--- src/rtl/sll_pkg.sv ---
// Shared constants and types for the sequential left-shift unit.
//   XLEN    : operand/result width (fixed at 64)
//   SHAMT_W : shift-amount width, log2(XLEN)
//   state_t : controller states IDLE / BUSY / DONE
package sll_pkg;
  localparam int XLEN    = 64;
  localparam int SHAMT_W = 6;

  typedef enum logic [1:0] {
    IDLE = 2'd0,
    BUSY = 2'd1,
    DONE = 2'd2
  } state_t;
endpackage

--- src/rtl/sll_step.sv ---
// One-position logical left shift with zero fill.
//   d : value in
//   q : d shifted left by one; bit XLEN-1 of d is discarded
module sll_step
  import sll_pkg::*;
(
  input  logic [XLEN-1:0] d,
  output logic [XLEN-1:0] q
);
  assign q = {d[XLEN-2:0], 1'b0};
endmodule

--- src/rtl/shift_left_logical_seq.sv ---
// Sequential logical-left-shift unit (SLL/SLLI, optionally SLLW/SLLIW).
// Shifts one bit per clock; latency from accept edge to out_valid is shamt+1.
// Optional feature macro: SLL_WORD_EN (adds is_word port, word-mode result).
// Ports:
//   clk, rst            : clock, asynchronous active-high reset
//   in_valid / in_ready : operand handshake (in_ready only in IDLE)
//   a, shamt            : operand and 6-bit shift amount
//   is_word             : word operation select (SLL_WORD_EN only)
//   out_valid/out_ready : result handshake (out_valid only in DONE)
//   result              : shifted value, from registers only
module shift_left_logical_seq
  import sll_pkg::*;
(
  input  logic               clk,
  input  logic               rst,
  input  logic               in_valid,
  output logic               in_ready,
  input  logic [XLEN-1:0]    a,
  input  logic [SHAMT_W-1:0] shamt,
`ifdef SLL_WORD_EN
  input  logic               is_word,
`endif
  output logic               out_valid,
  input  logic               out_ready,
  output logic [XLEN-1:0]    result
);

  state_t             state_q;
  logic [XLEN-1:0]    data_q;
  logic [SHAMT_W-1:0] cnt_q;
  logic [XLEN-1:0]    data_shl;

`ifdef SLL_WORD_EN
  logic word_q;
`endif

  sll_step u_step (
    .d (data_q),
    .q (data_shl)
  );

  always_ff @(posedge clk or posedge rst) begin
    if (rst) begin
      state_q <= IDLE;
      data_q  <= '0;
      cnt_q   <= '0;
`ifdef SLL_WORD_EN
      word_q  <= 1'b0;
`endif
    end else begin
      case (state_q)
        IDLE: begin
          if (in_valid) begin
            data_q  <= a;
`ifdef SLL_WORD_EN
            word_q  <= is_word;
            // word shifts only use the low five amount bits
            cnt_q   <= is_word ? {1'b0, shamt[SHAMT_W-2:0]} : shamt;
`else
            cnt_q   <= shamt;
`endif
            state_q <= BUSY;
          end
        end
        BUSY: begin
          // the zero-count cycle is the extra edge giving shamt+1 latency
          if (cnt_q == '0) begin
            state_q <= DONE;
          end else begin
            data_q <= data_shl;
            cnt_q  <= cnt_q - 1'b1;
          end
        end
        DONE: begin
          if (out_ready) state_q <= IDLE;
        end
        default: state_q <= IDLE;
      endcase
    end
  end

  assign in_ready  = (state_q == IDLE);
  assign out_valid = (state_q == DONE);

`ifdef SLL_WORD_EN
  assign result = word_q ? {{32{data_q[31]}}, data_q[31:0]} : data_q;
`else
  assign result = data_q;
`endif

endmodule

--- config.mk ---
export PLATFORM = ihp-sg13g2
export DESIGN_NAME = shift_left_logical_seq
export DESIGN_NICKNAME = d
export VERILOG_FILES = /design/src/rtl/sll_pkg.sv /design/src/rtl/sll_step.sv /design/src/rtl/shift_left_logical_seq.sv
export SDC_FILE = /design/constraint.sdc
export NUM_CORES = 1
export LEC_CHECK = 0
export BUFFER_PORTS_ARGS = -buffer_cell sg13g2_buf_4
export CORE_UTILIZATION = 51
export DETAILED_ROUTE_END_ITERATION = 7
export PLACE_DENSITY = 0.82
export SLEW_MARGIN = 20
export SYNTH_ARGS = -nofsm -noshare
export SYNTH_HDL_FRONTEND = slang
export SYNTH_SLANG_ARGS = --single-unit
--- constraint.sdc ---
create_clock -name clk -period 2 [get_ports clk]
set_input_delay 0.2 -clock clk [delete_from_list [all_inputs] [get_ports clk]]
set_output_delay 0.2 -clock clk [all_outputs]
set_load 0.02 [all_outputs]
==> out/metrics.yaml, run 1 <==
status: "finished, violations left"
violations: "fanout limit"
clk_latency_ns: 0.34
slew_headroom_pct: 89.7
placed_area_sq_mm: 0.00862
grt-ovfl-total: 0
dieHeight_um: 149
crit_fanout: 8
grt_pass1_wl_um: 20700
nWellTaps: 0
cts.reportedPaths.clkPinSlew_ns: 0.03
yosys.area.top_type_share_pct: 53.1
syn_inst: 271
via_per_inst: 5.70
hold-path-cell-count: 3
fin_total_pwr_mw: 7.96
synth.avg_cell_area_sq_um: 24.5
antenna_found_initial: 0
switchingPower_mw: 2.16
end_kind: "flip-flop"
rsz0062_at_grt: "false"
cp_data_arrival_time_ns: 1.76
powerDensity_mw_per_mm2: 879
gp_congestion: 0.558
ios: 140
drt-initial-drc-count: 158
synth.net_count: 345
rows: 29
fin_crit_sh_pct: 77.2
cts-root-buf: "buf_4"
synth.area.top_cells: "dfrbpq_1, mux2_1, buf_16"
wl_per_cell_um: 30.0
yosys_register_bits: 72
htree_levels: 4
coreArea_sq_mm: 0.0125
grt_use_total_pct: 8.47
diodes: 0
die_x_um: 149
drv_fanout: 1
syn_to_final_growth_pct: 36.3
cts_num_sinks: 72
io_buffers: 139
dp_hpwl_um: 11200
swShare_pct: 27.1
vias: 2601
drt_first_pass_iters: 4
grt_start_max_net_pins: 17
fmax_mhz: 648
start_kind: "flip-flop"
hp-class: "input port to flip-flop"
dieArea_sq_mm: 0.0222
comb_power_share_pct: 44.6
crit_type: "flip-flop to flip-flop"
ff2ff_path_depth: 7
seq_area_frac_synth_pct: 53.1
postLayoutCoreUtil_pct: 72.6
finalSetupViolCount: 0
ys_types: 26
syn_area_sq_mm: 0.00664
power_leakage_nw: 302
clock_power_share_pct: 12.6
cts_hold_buf: 0
final_common_cell: "buf_4"
mostFrequentLayoutCells: "buf_4, mux2_1, dfrbpq_1"
nNetsFinal: 524
wirelength_um: 13700
synth_warnings: 1
cts-buffers-inserted: 17
final_max_slew_viol_count: 0
tritoncts: "built"
drive_gt1_share_pct: 35.7
post-route-drc-count: 0
sequentialPowerShare_pct: 42.8
detail-route-antenna-nets: 0
maxCapViolCount: 0
tns_ns: 0
fin_area_sq_mm: 0.00905
period_needed_ns: 1.54
rrSetupSlack_ns: 0.46
first_global_vias: 2934
cts_setup_buffers: 0
crit_required_ns: 2.22
internal_power_mw: 5.80
synth_area_leader_cell: "dfrbpq_1"
peakVddDrop_mv: 9.25
initial_core_util_pct: 53.3
hold_viol_final: 0
clock_skew_ns: 0.0132
tightest_slew_ns: 0.259
clk_path_buf_depth: 2
cts_resized: 0
## power groups by stage
stage / combinational [mW] / clock (mW) / sequential [mW]
after detailed placement: 3.56 / 0 / 3.43
final: 3.55 / 1.00 / 3.41
after floorplan: 2.28 / 0 / 3.65
after CTS: 3.58 / 1.01 / 3.42
after global placement: 3.50 / 0 / 3.41
after global routing: 3.80 / 1.08 / 3.49
## Yosys cell counts
library cell	number
and2_1	2
dfrbpq_1	72
nand4_1	1
buf_16	5
nand3_1	4
nor3_2	1
nand2_2	1
a21oi_1	4
and4_1	1
buf_4	2
or2_1	1
nor4_1	1
nor2b_1	1
a22oi_1	3
inv_1	8
nor2_1	6
nor3_1	2
nand3b_1	1
nand2b_1	2
o21ai_1	13
nand2_1	3
buf_1	8
mux2_1	126
or4_1	1
inv_4	1
buf_2	1
## state kept, by name, summed over array words and instances, names as in the netlist
| register | count |
|---|---|
| result | 64 |
| state_q | 2 |
| cnt_q | 6 |
## final cells by class
class,instances,area (sq um)
inverter,9,54.4
multi-input combinational,174,2740
clock buffer,17,392
sequential,72,3530
timing repair buffer,176,2300
clock inverter,8,43.5
fill,517,3420
## layer usage
layer	wire, um	part of all wire, %	up-vias	GRT usage [%]
Metal1	-	-	1397	-
Metal2	6920	51	1173	20.1
Metal3	6650	49	31	14.4
Metal4	98	0.72	0	0
Metal5	0	0	-	0
## critical path, stage by stage (launching register included)
cell	delay, ns
dfrbpq_1	0.24
nor3_2	0.18
nand4_1	0.28
nand2_2	0.14
inv_4	0.07
buf_1	0.14
buf_1	0.21
mux2_1	0.18
## stage by stage
| stage | hold WS (ns) | setup WS, ns | std cells |
|---|---|---|---|
| 3_3_place_gp | 0.300 | 0.582 | 431 |
| 6_report | 0.0437 | 0.457 | 456 |
| 5_1_grt | 0.0353 | 0.353 | 456 |
| 2_1_floorplan | 0.280 | 0.338 | 271 |
| 4_1_cts | 0.0345 | 0.473 | 456 |
| 3_5_place_dp | 0.308 | 0.500 | 431 |
## cells by family (layout without fill, tap and decap cells)
| kind of cell | after synthesis | after routing | synth area share (%) |
|---|---|---|---|
| compound gates | 20 | 20 | 2.81 |
| buf+inv | 25 | 210 | 5.68 |
| flops | 72 | 72 | 53.1 |
| mux | 126 | 126 | 34.4 |
| simple gates | 28 | 28 | 3.99 |
## path summary, 6_finish.rpt
path	start	to
min in group asynchronous	rst	result[23]$_DFFE_PP0P_
max in group asynchronous	rst	result[51]$_DFFE_PP0P_
worst min register to register	cnt_q[4]$_DFFE_PP0P_	cnt_q[4]$_DFFE_PP0P_
worst max-delay path	cnt_q[0]$_DFFE_PP0P_	result[29]$_DFFE_PP0P_
worst min-delay path	a[0]	result[0]$_DFFE_PP0P_
worst max register to register	cnt_q[0]$_DFFE_PP0P_	result[29]$_DFFE_PP0P_
Note: power is estimated with default switching activity, not from simulation.
==> run 2, diff against run 1 <==
--- a/config.mk
+++ b/config.mk
@@ -6,9 +6,9 @@
 export NUM_CORES = 1
 export LEC_CHECK = 0
 export BUFFER_PORTS_ARGS = -buffer_cell sg13g2_buf_4
-export CORE_UTILIZATION = 51
+export CORE_UTILIZATION = 46
 export DETAILED_ROUTE_END_ITERATION = 7
-export PLACE_DENSITY = 0.82
+export PLACE_DENSITY = 0.78
 export SLEW_MARGIN = 20
 export SYNTH_ARGS = -nofsm -noshare
 export SYNTH_HDL_FRONTEND = slang
==> constraint.sdc (replaced) <==
create_clock -name clk -period 1.4 [get_ports clk]
set_input_delay 0.14 -clock clk [delete_from_list [all_inputs] [get_ports clk]]
set_output_delay 0.14 -clock clk [all_outputs]
set_load 0.02 [all_outputs]
==> out/metrics.yaml, run 2 (synthesis gave the netlist of run 1 again) <==
path_cells: "nor3_2 > nand4_1 > nand2_2 > inv_4 > buf_1 > buf_2 > mux2_1"
htree_levels: 4
place_ws_ns: 0.111
cts.reportedPaths.clkPinSlew_ns: 0.03
cts_resized: 0
dp_hpwl_um: 10800
largest_register_ff_count: 64
fin_total_pwr_mw: 11.4
grt-ovfl-total: 0
first_global_vias: 2961
top_layer: "Metal4"
post-route-drc-count: 0
ff2ff_path_depth: 7
powerDensity_mw_per_mm2: 1240
cp_data_arrival_time_ns: 1.51
end_kind: "flip-flop"
detail_route.wirelength.metal2_um: 6640
dp_cells: 439
crit_required_ns: 1.61
setup_slack_ns: 0.105
period_needed_ns: 1.29
ios: 140
fillCellCount: 644
maxCapViolCount: 0
dieHeight_um: 155
rsz0062_at_grt: "false"
mostFrequentLayoutCells: "buf_4, mux2_1, dfrbpq_1"
vias: 2577
postLayoutCoreUtil_pct: 65.3
hold-path-cell-count: 3
cts_num_sinks: 72
fin_crit_sh_pct: 92.5
fmax_mhz: 772
rrSetupSlack_ns: 0.11
final_max_slew_viol_count: 0
power_leakage_nw: 391
clk_path_buf_depth: 2
gp_congestion: 0.538
tightest_slew_ns: 0.241
crit_type: "flip-flop to flip-flop"
cts-root-buf: "buf_4"
wl_metal3_um: 6560
wirelength_um: 13200
final_common_cell: "buf_4"
antenna_found_initial: 0
fin_cells: 466
slowest_delay_ns: 0.22
whs_ns: 0.0143
detail-route-antenna-nets: 0
grt_pass1_wl_um: 20300
finalSetupViolCount: 0
via_per_inst: 5.53
hold_viol_final: 0
grt_start_max_net_pins: 17
hp-class: "input port to flip-flop"
clk_latency_ns: 0.33
cts_hold_buf: 2
peakVddDrop_mv: 12.3
drv_fanout: 1
drive_gt1_share_pct: 35.6
start_kind: "flip-flop"
wl_metal4_um: 29
syn_to_final_growth_pct: 37.7
wl_per_cell_um: 28.4
cts-buffers-inserted: 17
drt_first_pass_iters: 4
violations: "fanout limit"
status: "finished, violations left"
drt-initial-drc-count: 140
dieArea_sq_mm: 0.0241
initial_core_util_pct: 47.4
io_buffers: 139
slew_headroom_pct: 90.4
tns_ns: 0
diodes: 0
cp_slowest_cell: "dfrbpq_1"
clock_skew_ns: 0.00308
cts_setup_buffers: 0
crit_fanout: 7
grt_use_total_pct: 7.53
tritoncts: "built"
fin_area_sq_mm: 0.00915
die_x_um: 155
rows: 31
nNetsFinal: 534
nWellTaps: 0
placed_area_sq_mm: 0.00868
coreArea_sq_mm: 0.0140
## run 2: cell count changes in the layout (fill, tap and decap cells not counted)
cell	delta
inv_2	+1
inv_1	-1
buf_1	+6
buf_2	+2
dlygate4sd3_1	+2
## run 2: layout make-up
| type | instances | area, sq um | share of cell area, % |
|---|---|---|---|
| Clock inverter | 8 | 43.5 | 0.476 |
| Clock buffer | 17 | 392 | 4.28 |
| Inverter | 9 | 56.2 | 0.615 |
| Timing Repair Buffer | 186 | 2390 | 26.2 |
| Sequential cell | 72 | 3530 | 38.5 |
| Multi-Input combinational cell | 174 | 2740 | 29.9 |
## run 2: final timing paths
check | to | start
min in group asynchronous | result[25]$_DFFE_PP0P_ | rst
max | result[25]$_DFFE_PP0P_ | cnt_q[1]$_DFFE_PP0P_
min | state_q[1]$_DFFE_PP0P_ | out_ready
min reg2reg | cnt_q[4]$_DFFE_PP0P_ | cnt_q[4]$_DFFE_PP0P_
max in group asynchronous | result[45]$_DFFE_PP0P_ | rst
max reg2reg | result[25]$_DFFE_PP0P_ | cnt_q[1]$_DFFE_PP0P_
## run 2: where the power goes
group	internal [mW]	switching, mW
clock network	0.877	0.548
logic	3.13	1.97
registers	4.31	0.518
total	8.32	3.04
## run 2: critical path, delay by kind of cell, from the launching register on
kind,cells,cell delay (ns)
buffers and inverters,3,0.32
DFF,1,0.22
and+or+nand+nor,3,0.47
muxes,1,0.15
## run 2: routing by layer
metal	vias up	track usage, %
Metal4	0	0
Metal5	-	0
Metal3	10	13.4
Metal2	1145	17.0
Metal1	1422	-
==> run 3, diff against run 2 <==
--- a/config.mk
+++ b/config.mk
@@ -6,9 +6,9 @@
 export NUM_CORES = 1
 export LEC_CHECK = 0
 export BUFFER_PORTS_ARGS = -buffer_cell sg13g2_buf_4
-export CORE_UTILIZATION = 46
+export CORE_UTILIZATION = 55
 export DETAILED_ROUTE_END_ITERATION = 7
-export PLACE_DENSITY = 0.78
+export PLACE_DENSITY = 0.87
 export SLEW_MARGIN = 20
 export SYNTH_ARGS = -nofsm -noshare
 export SYNTH_HDL_FRONTEND = slang
==> constraint.sdc (replaced) <==
create_clock -name clk -period 1.53 [get_ports clk]
set_input_delay 0.153 -clock clk [delete_from_list [all_inputs] [get_ports clk]]
set_output_delay 0.153 -clock clk [all_outputs]
set_load 0.02 [all_outputs]
==> out/metrics.yaml, run 3 (synthesis gave the netlist of run 1 again) <==
tightest_slew_ns: 0.236
grt_use_total_pct: 8.84
grt_pass1_wl_um: 20700
clk_latency_ns: 0.33
regToRegStartpoint: "cnt_q[0]$_DFFE_PP0P_"
setup_slack_ns: 0.190
slew_headroom_pct: 90.6
crit_top_cell: "buf_2"
rows: 28
dieHeight_um: 145
hold_viol_final: 0
cts-root-buf: "buf_4"
cp_slowest_cell: "dfrbpq_1"
syn_to_final_growth_pct: 36.6
die_x_um: 145
cts_num_sinks: 72
grt-ovfl-total: 0
fmax_mhz: 746
clock_skew_ns: 0.00498
min_from: "a[0]"
drt_first_pass_iters: 4
status: "finished, violations left"
violations: "fanout limit"
grt_start_max_net_pins: 17
post-route-drc-count: 0
ios: 140
cts_setup_buffers: 0
nWellTaps: 0
clk_path_buf_depth: 2
path_cells: "nor3_2 > nand4_1 > nand2_2 > inv_4 > buf_2 > buf_2 > mux2_1"
internal_power_mw: 7.60
start_kind: "flip-flop"
drt-initial-drc-count: 112
slowest_delay_ns: 0.24
diodes: 0
nNetsFinal: 526
io_buffers: 139
fin_area_sq_mm: 0.00908
power_leakage_nw: 252
ff2ff_path_depth: 7
swShare_pct: 27.2
period_needed_ns: 1.34
tritoncts: "built"
final_common_cell: "buf_4"
sequentialPowerShare_pct: 42.7
hold-path-cell-count: 3
crit_required_ns: 1.73
dieArea_sq_mm: 0.0210
maxCapViolCount: 0
coreArea_sq_mm: 0.0116
first_global_vias: 2871
cp_data_arrival_time_ns: 1.54
comb_power_share_pct: 44.8
crit_type: "flip-flop to flip-flop"
wl_per_cell_um: 29.8
finalSetupViolCount: 0
mostFrequentLayoutCells: "buf_4, mux2_1, dfrbpq_1"
peakVddDrop_mv: 8.71
final_max_slew_viol_count: 0
initial_core_util_pct: 57.3
cts_hold_buf: 0
drv_fanout: 1
vias: 2634
htree_levels: 4
cts_resized: 0
antenna_found_initial: 0
detail-route-antenna-nets: 0
largest_register_ff_count: 64
dp_hpwl_um: 11100
drive_gt1_share_pct: 37.1
cts-buffers-inserted: 17
via_per_inst: 5.75
powerDensity_mw_per_mm2: 1150
switchingPower_mw: 2.83
end_kind: "flip-flop"
hp-class: "input port to flip-flop"
rsz0062_at_grt: "false"
gp_congestion: 0.579
crit_fanout: 8
wirelength_um: 13600
cts.reportedPaths.clkPinSlew_ns: 0.03
startpoint: "cnt_q[0]$_DFFE_PP0P_"
placed_area_sq_mm: 0.00864
tns_ns: 0
fin_crit_sh_pct: 87.6
clock_power_share_pct: 12.5
place_ws_ns: 0.210
run 3: path summary, 6_finish.rpt:
check                                    endpoint  slack [ns]
max                        result[25]$_DFFE_PP0P_        0.19
min                         result[0]$_DFFE_PP0P_        0.01
max reg2reg                result[25]$_DFFE_PP0P_        0.19
min reg2reg                  cnt_q[5]$_DFFE_PP0P_        0.32
max in group asynchronous  result[39]$_DFFE_PP0P_        0.92
min in group asynchronous  result[22]$_DFFE_PP0P_        0.08
run 3: routing by layer:
layer	global-route usage, %	vias to the layer above	wire [um]
Metal5	0	-	0
Metal2	21.3	1193	7120
Metal3	14.8	36	6390
Metal1	-	1405	-
Metal4	0	0	134
run 3: critical path, delay by kind of cell (launching register included):
family,cells,cell delay [ns]
flops,1,0.24
mux,1,0.16
simple gates,3,0.48
buf+inv,3,0.35
run 3: area by class of cell:
class / instances / area [sq um]
Inverter: 9 / 56.2
Sequential cell: 72 / 3530
Fill cell: 409 / 2510
Clock buffer: 17 / 392
Multi-Input combinational cell: 174 / 2740
Timing Repair Buffer: 178 / 2320
Clock inverter: 8 / 43.5
run 3: stage by stage:
step	util (%)	hold WS [ns]	total power, mW	cells
after detailed placement	74.6	0.299	9.16	433
after CTS	78.4	0.00316	10.5	458
after floorplan	-	0.252	7.74	271
after global placement	74.6	0.298	9.05	433
final	78.4	0.0131	10.4	458
after global routing	78.4	0.000825	11.0	458
run 3: power by group through the flow:
| stage | combinational (mW) | clock [mW] | sequential, mW |
|---|---|---|---|
| after floorplan | 2.98 | 0 | 4.76 |
| after global placement | 4.59 | 0 | 4.45 |
| after detailed placement | 4.69 | 0 | 4.47 |
| after CTS | 4.72 | 1.33 | 4.46 |
| after global routing | 5.01 | 1.41 | 4.55 |
| final | 4.68 | 1.31 | 4.45 |
